[src/rtl/multi_inputconditioner.sv]
`timescale 1ns/100ps
// multi_inputconditioner: per-channel pin synchroniser, debounce counter and registered edge pulses.
// Define INPUTCONDITIONER_GLITCHCNT_EN to add an 8-bit saturating rejected-glitch counter per channel.
module multi_inputconditioner #(
  parameter int CHANNELS      = 4,
  parameter int SYNC_STAGES   = 2,
  parameter int COUNTER_WIDTH = 3,
  parameter int WAIT_TIME     = 3
) (
  input  logic                  clk,
  input  logic                  reset,
  input  logic [CHANNELS-1:0]   noisysignal,
  output logic [CHANNELS-1:0]   conditioned,
  output logic [CHANNELS-1:0]   positiveedge,
  output logic [CHANNELS-1:0]   negativeedge
`ifdef INPUTCONDITIONER_GLITCHCNT_EN
  ,
  output logic [8*CHANNELS-1:0] glitchcount
`endif
);

  localparam logic [COUNTER_WIDTH-1:0] WAIT_LIMIT = COUNTER_WIDTH'(WAIT_TIME);

  genvar gi;
  generate
    for (gi = 0; gi < CHANNELS; gi++) begin : g_chan
      logic [SYNC_STAGES-1:0]   sync_reg;
      logic                     s;
      logic [COUNTER_WIDTH-1:0] count_reg;
      logic [COUNTER_WIDTH-1:0] count_next;
      logic                     cond_reg;
      logic                     cond_next;
      logic                     pos_reg;
      logic                     pos_next;
      logic                     neg_reg;
      logic                     neg_next;

      // Plain flop chain; bit 0 is the metastability-exposed stage.
      always_ff @(posedge clk) begin
        if (reset) begin
          sync_reg <= '0;
        end else begin
          sync_reg <= {sync_reg[SYNC_STAGES-2:0], noisysignal[gi]};
        end
      end

      assign s = sync_reg[SYNC_STAGES-1];

      always_comb begin
        count_next = count_reg;
        cond_next  = cond_reg;
        pos_next   = 1'b0;
        neg_next   = 1'b0;
        if (s == cond_reg) begin
          count_next = '0;
        end else if (count_reg == WAIT_LIMIT) begin
          cond_next  = s;
          count_next = '0;
          pos_next   = s;
          neg_next   = ~s;
        end else begin
          count_next = count_reg + COUNTER_WIDTH'(1);
        end
      end

      always_ff @(posedge clk) begin
        if (reset) begin
          count_reg <= '0;
          cond_reg  <= 1'b0;
          pos_reg   <= 1'b0;
          neg_reg   <= 1'b0;
        end else begin
          count_reg <= count_next;
          cond_reg  <= cond_next;
          pos_reg   <= pos_next;
          neg_reg   <= neg_next;
        end
      end

      assign conditioned[gi]  = cond_reg;
      assign positiveedge[gi] = pos_reg;
      assign negativeedge[gi] = neg_reg;

`ifdef INPUTCONDITIONER_GLITCHCNT_EN
      logic [7:0] glitch_reg;
      logic       reject;

      // A rejected glitch is a partial count abandoned because s fell back to the accepted level.
      assign reject = (s == cond_reg) && (count_reg != '0);

      always_ff @(posedge clk) begin
        if (reset) begin
          glitch_reg <= '0;
        end else if (reject && (glitch_reg != 8'hFF)) begin
          glitch_reg <= glitch_reg + 8'd1;
        end
      end

      assign glitchcount[8*gi +: 8] = glitch_reg;
`endif
    end
  endgenerate

endmodule
[config.mk]
export PLATFORM = ihp-sg13g2
export DESIGN_NAME = multi_inputconditioner
export DESIGN_NICKNAME = d
export VERILOG_FILES = /design/src/rtl/multi_inputconditioner.sv
export SDC_FILE = /design/constraint.sdc
export NUM_CORES = 1
export LEC_CHECK = 0
export BUFFER_PORTS_ARGS = -buffer_cell sg13g2_buf_1
export CAP_MARGIN = 5
export CORE_MARGIN = 22
export CORE_UTILIZATION = 50
export CTS_BUF_LIST = sg13g2_buf_8 sg13g2_buf_16
export DETAILED_ROUTE_END_ITERATION = 8
export MAX_ROUTING_LAYER = Metal4
export PLACE_DENSITY = 0.73
export SYNTH_ARGS = -nofsm -noshare
export SYNTH_HDL_FRONTEND = slang
export SYNTH_SLANG_ARGS = --single-unit
[constraint.sdc]
create_clock -name clk -period 1.2 [get_ports clk]
set_input_delay 0.18 -clock clk [delete_from_list [all_inputs] [get_ports clk]]
set_output_delay 0.18 -clock clk [all_outputs]
set_load 0.01 [all_outputs]
Word level (Yosys, flattened, before mapping). Cells that the tools add are included.

Eq/ne operators: 8. Add/subtract/negate cells: 4. Bitwise logic cells: 12. Reduce and logical (&&, ||, !) cells: 12.

Operator list (count): OR reduction 3 bit (8); adder 3 x 1 -> 3 bit, second input constant (4); equality test 3 x 2 -> 1 bit, second input constant (4); inverter 1 bit (12); AND reduction 2 bit (4); equality test 1 bit (4).

Flip-flop bits (word level): 32.

Depth between registers and ports, before layout. Gate-level depths: netlist of the first run.

Word-level depth: 3. Mapped depth: 4. Depth with buffers taken out: 2.

Least setup slack after synthesis of the first run. No wires, ideal clock.

Path type: reg2reg. Start: reg g_chan[0].count_reg[0]. End: reg g_chan[0].cond_reg. Slack: 0.606 ns. Required time: 1.082 ns. Period minus slack after synthesis: 0.594 ns. Library setup time: 0.118 ns. Arrival: 0.476 ns. Cell stages (with the launch flop): 3. Cells stage by stage: dfrbpq_1 -> nand3b_1 -> mux2_1.

Cells in the longest elaborated chain, start to end: 2.

Ends and longest elaborated chain: from (decl) (line 29) `logic [COUNTER_WIDTH-1:0] count_reg;`; from (signal assigned) (line 73) `count_reg <= count_next;`; equality test 3 x 2 -> 1 bit (line 56) `end else if (count_reg == WAIT_LIMIT) begin`; AND reduction 2 bit (no source line); to (signal assigned) (line 74) `cond_reg <= cond_next;`; to (decl) (line 31) `logic cond_reg;`.

No other way between the ends. A chain may end at the register's enable or synchronous reset.

Final worst setup path of the first run.
Start: reg g_chan[3].cond_reg. End: out conditioned[3].

RTL lines: from (decl) (line 31); from (signal assigned) (line 74); to (decl) (line 13) `output logic [CHANNELS-1:0] conditioned,`.

No word-level cell between the ends.

==> results of run 1 <==
==> area by class of cell <==
type                       count  area [um^2]  share of cell area
clock buffer                   9          212              0.0740
inverter                      12         65.3              0.0228
multi-input combinational     56          624               0.218
sequential                    32         1570               0.546
tie                           32          232              0.0810
timing repair buffer          23          167              0.0582
==> cell usage in the layout (no fill, tap or decap), types with 8 or more instances in the layout <==
master / netlist / routed
sg13g2_inv_1: 12 / 12
sg13g2_nor2b_1: 16 / 16
sg13g2_buf_8: 3 / 9
sg13g2_dfrbpq_1: 32 / 32
sg13g2_nor4_1: 12 / 12
sg13g2_tiehi: 1 / 32
sg13g2_buf_1: 12 / 23
sg13g2_xnor2_1: 8 / 8
sg13g2_nor3_1: 8 / 8
==> worst register-to-register path: stages (launching register included) <==
cell             delay, ns
sg13g2_dfrbpq_1       0.21
sg13g2_nand3b_1       0.16
sg13g2_nor4_1         0.16
==> per-layer routing <==
layer | vias to the layer above | routed length [um] | global-route usage
Metal5 | - | 0 | -
Metal4 | 0 | 83 | 0
Metal3 | 16 | 1170 | 0.0476
Metal1 | 464 | - | -
Metal2 | 319 | 1690 | 0.106
==> per-stage QoR <==
stage | power (uW) | hold WS, ns | setup WS [ns]
6_report | 2330 | 0.167 | 0.496
5_1_grt | 2390 | 0.155 | 0.428
3_3_place_gp | 1520 | 0.249 | 0.468
2_1_floorplan | 1520 | 0.246 | 0.606
3_5_place_dp | 1520 | 0.249 | 0.428
4_1_cts | 2340 | 0.159 | 0.485
==> how the worst min path moves through the flow <==
stage	start	endpoint	slack, ns
after CTS	noisysignal[2]	g_chan[2].sync_reg[0]	0.16
final	noisysignal[2]	g_chan[2].sync_reg[0]	0.17
after global placement	g_chan[2].sync_reg[0]	g_chan[2].sync_reg[1]	0.25
after floorplan	g_chan[0].sync_reg[0]	g_chan[0].sync_reg[1]	0.25
after detailed placement	g_chan[2].sync_reg[0]	g_chan[2].sync_reg[1]	0.25
after global routing	noisysignal[2]	g_chan[2].sync_reg[0]	0.16
==> cell families after synthesis <==
logic type	after synthesis	share of synthesized area
muxes	4	0.0298
xor gates and xnor gates	8	0.0477
buffers and inverters	28	0.0975
other	1	0.00298
DFF	32	0.643
and+or+nand+nor	44	0.179
==> report_power, final <==
part | internal (uW) | total [uW] | switching (uW)
logic | 16.5 | 45.0 | 28.4
registers | 1460 | 1470 | 6.71
clock network | 548 | 813 | 264
total | 2030 | 2330 | 300
==> flow_summary.toml, run 1 <==
[final_layout]
layout-area-overhead-vs-synth_pct = 17.7
instances_no_fill = 164
fillCellCount = 255
n_antenna_cell = 0
drive_gt1_frac = 0.0549
nets = 172
largest_reg_flops = 12
final_cell_area_um2 = 2870
core_occupancy_in_the_finished_layout = 0.606

[worst_setup_path]
cpLargestDelayFamily = "flip-flops"
max_stage_delay_ns = 0.23
worstPathCellList = "buf_1"
regToRegSetupSlack_ns = 0.51
crit_path_end_kind = "output port"
crit_path_end = "conditioned[3]"
crit_required_ns = 1.02
number_of_buffers_and_inverters_on_the_critical_path = 1
cp.depth = 1
crit_fanout = 5
critPathLaunch = "g_chan[3].cond_reg"
worst_ep_arrival_time_ns = 0.52
setup.worst_path.class = "flop to output port"
worstRegToRegCells = 2
regToRegStartpoint = "g_chan[2].count_reg[0]"
r2r-end = "g_chan[2].pos_reg"
critical_path_cell_with_the_highest_stage_delay = "sg13g2_dfrbpq_1"
worst_setup_path_start_kind = "flop"

[global_routing]
grt_remaining_overflow = 0
gr_util_all_layers = 0.0507
grt_pass1_vias = 794
grt_max_degree = 9
wire_length_of_the_first_global_routing_pass_um = 4800
antenna_found_initial = 0

[timing]
tightest_slew_ns = 0.163
final_hold_vios = 0
fmax_mhz = 1420
rsz0062_at_grt = "false"
min_period_ns = 0.704
finalCritPeriodShare = 0.587
setup_total_negative_slack_ns = 0
maxSlewViolCount = 0
fin_clk_skew_ns = 0.00140
fanout_violations = 0
setup_violations = 0
worst_slew_margin_rel = 0.935

[synth]
synth.distinct_cells = 13
netlist_area_um2 = 2440
syn_avg_cell_area_um2 = 20.8
ys_seq_area_frac = 0.643
synth_top_cells_by_area = "sg13g2_dfrbpq_1 (64%), sg13g2_nor2b_1 (6.0%), sg13g2_nor4_1 (5.4%)"
post-synth-top-area-cell = "sg13g2_dfrbpq_1"
yosysWarnings = 1
yosys_top_cell_area_share = 0.643
synthCells = 117
synthTopCellsByCount = "sg13g2_dfrbpq_1 (32), sg13g2_nor2b_1 (16), sg13g2_buf_1 (12), sg13g2_inv_1 (12), sg13g2_nor4_1 (12)"
synth_ff_type = "sg13g2_dfrbpq_1"
post-synth-top-count-cell = "sg13g2_dfrbpq_1"
synth-seq-cells = 32

[clock_network]
cts.repair.resized = 0
htree_num_levels = 3
cts_setup_buffers = 0
insertion_delay_ns = 0.16
cts.path.max_buffers = 2
cts_hold_buffers = 0
cts_inserted_buffers = 9
clk_transition_reported_paths_ns = 0.02
cts_tree = "done"
ctsRootBufferMaster = "sg13g2_buf_8"
clock_sinks = 32

[floorplan]
floorplan.tapcells = 0
floorplan.die.height_um = 114
floorplan.initialDensity = 0.515
num_io_pins = 18
area_of_the_die_um2 = 13000
die_width_um = 114
fp.coreArea_um2 = 4740
placement_rows = 18

[power]
power_density_nw_per_um2 = 811
p_leak_uw = 0.128
vdd_ir_drop_max_v = 0.0136

[placed_design]
numPortBuffers = 17
gpl.final_weighted_congestion = 0.616
post-place-cells = 155
placed_wire_length_estimate_um = 2340
placed_area_um2 = 2660

[detailed_routing]
vias = 799
wire_per_inst_um = 18.0
initialDrtViolationCount = 17
wl_um = 2950
drc_errors = 0
drt_pre_antenna_iters = 4
route.antenna.remaining_nets = 0
post_drt_via_cell_ratio = 4.87

[worst_hold_path]
worst_hold_path_type = "input port to flop"
worstHoldPathCells = 2

[outcome]
run_status = "completed"

[job]
maxCapViolCount = 0
No activity file was read; power rests on OpenSTA's default activity.
==> inputs of run 2 (changes only) <==
==> constraint.sdc (replaced) <==
create_clock -name clk -period 0.8 [get_ports clk]
set_input_delay 0.12 -clock clk [delete_from_list [all_inputs] [get_ports clk]]
set_output_delay 0.12 -clock clk [all_outputs]
set_load 0.01 [all_outputs]
==> run 2 against run 1 <==
Die area is the same. Global-route usage grew 0.31 points. Clock skew is essentially flat. Critical path type is now flop to flop.
==> flow_summary.toml, run 2 (synthesis gave the netlist of run 1 again) <==
[floorplan]
num_io_pins = 18
floorplan.initialDensity = 0.515
fp.coreArea_um2 = 4740
floorplan.tapcells = 0
floorplan.die.height_um = 114
die_width_um = 114
area_of_the_die_um2 = 13000
placement_rows = 18

[timing]
tightest_slew_ns = 0.154
finalCritPeriodShare = 0.855
worst_slew_margin_rel = 0.939
setup_violations = 0
maxSlewViolCount = 0
fanout_violations = 0
setup_total_negative_slack_ns = 0
final_hold_vios = 0
fmax_mhz = 1460
fin_clk_skew_ns = 0.00127
min_period_ns = 0.684
rsz0062_at_grt = "false"

[clock_network]
cts_hold_buffers = 0
cts.path.max_buffers = 2
clock_sinks = 32
insertion_delay_ns = 0.16
htree_num_levels = 3
cts_setup_buffers = 0
cts_inserted_buffers = 9
ctsRootBufferMaster = "sg13g2_buf_8"
cts_tree = "done"
cts.repair.resized = 0
clk_transition_reported_paths_ns = 0.02

[worst_setup_path]
critical_path_cell_with_the_highest_stage_delay = "sg13g2_dfrbpq_1"
crit_required_ns = 0.81
crit_path_end_kind = "flop"
max_stage_delay_ns = 0.22
worst_ep_arrival_time_ns = 0.69
worst_setup_path_start_kind = "flop"
regToRegSetupSlack_ns = 0.12
number_of_buffers_and_inverters_on_the_critical_path = 0
crit_fanout = 4
setup.worst_path.class = "flop to flop"
worstPathCellList = "nand3b_1 > nor4_1"
cpLargestDelayFamily = "simple AND/OR/NAND/NOR gates"

[outcome]
run_status = "completed"

[placed_design]
placed_wire_length_estimate_um = 2210
numPortBuffers = 17
gpl.final_weighted_congestion = 0.613

[power]
power_density_nw_per_um2 = 1220
total_switching_power_uw = 448
power_report.internal_total_uw = 3040
vdd_ir_drop_max_v = 0.0187
power.clock.fraction = 0.349
share_comb_of_total_power = 0.019
share_seq_of_total_power = 0.632
p_leak_uw = 0.131
switching_share = 0.128

[global_routing]
antenna_found_initial = 0
grt_max_degree = 9
gr_util_all_layers = 0.0538
wire_length_of_the_first_global_routing_pass_um = 5040
grt_pass1_vias = 872
grt_remaining_overflow = 0

[detailed_routing]
initialDrtViolationCount = 55
wire_per_inst_um = 17.7
drc_errors = 0
post_drt_via_cell_ratio = 4.81
vias = 789
drt_pre_antenna_iters = 4
wl_um = 2900
route.antenna.remaining_nets = 0

[final_layout]
most_frequent_cells_in_the_layout = "sg13g2_dfrbpq_1 (32), sg13g2_tiehi (32), sg13g2_buf_1 (22)"
nets = 172
largest_reg_flops = 12
n_antenna_cell = 0
drive_gt1_frac = 0.0610
core_occupancy_in_the_finished_layout = 0.606
layout-area-overhead-vs-synth_pct = 17.8

[worst_hold_path]
worst_hold_path_type = "input port to flop"

[job]
maxCapViolCount = 0
[run 2: cell types whose count changed in the layout (fill, tap and decap cells not counted)]
cell          change
sg13g2_buf_1      -1
sg13g2_buf_2      +1
[run 2: worst paths after layout]
check / start / end / cells past startpoint
worst min-delay path: noisysignal[0] / g_chan[0].sync_reg[0] / 2
worst max register to register: g_chan[3].count_reg[0] / g_chan[3].pos_reg / 2
worst max-delay path: g_chan[3].count_reg[0] / g_chan[3].pos_reg / 2
worst min register to register: g_chan[3].sync_reg[0] / g_chan[3].sync_reg[1] / 1
[run 2: routing by layer]
metal / share of wire / global-route usage / wire length (um)
Metal2: 0.58 / 0.104 / 1690
Metal3: 0.41 / 0.0564 / 1190
Metal4: 0.0083 / 0 / 24
Metal5: 0 / - / 0
[run 2: per-stage QoR]
stage	instances	power (uW)	area (um^2)	hold WS, ns	setup slack [ns]
finish	164	3490	2870	0.102	0.116
global route	164	3590	2870	0.0933	0.0384
CTS	164	3520	2870	0.0975	0.105
detailed placement	155	2290	2660	0.247	0.0808
global placement	155	2280	2660	0.249	0.105
floorplan	148	2280	2660	0.210	0.206
[run 2: area by class of cell]
cell class / count / area, um^2
Clock buffer: 9 / 212
Tie cell: 32 / 232
Inverter: 12 / 65.3
Multi-Input combinational cell: 56 / 624
Fill cell: 238 / 1870
Sequential cell: 32 / 1570
Timing Repair Buffer: 23 / 169
[run 2: power groups by stage]
stage                     Combinational [uW]  Clock [uW]  Sequential, uW
final                                   67.8        1220            2200
after floorplan                         65.0           0            2220
after detailed placement                65.1           0            2220
after CTS                               65.9        1250            2200
after global placement                  62.8           0            2220
after global routing                    79.5        1310            2200
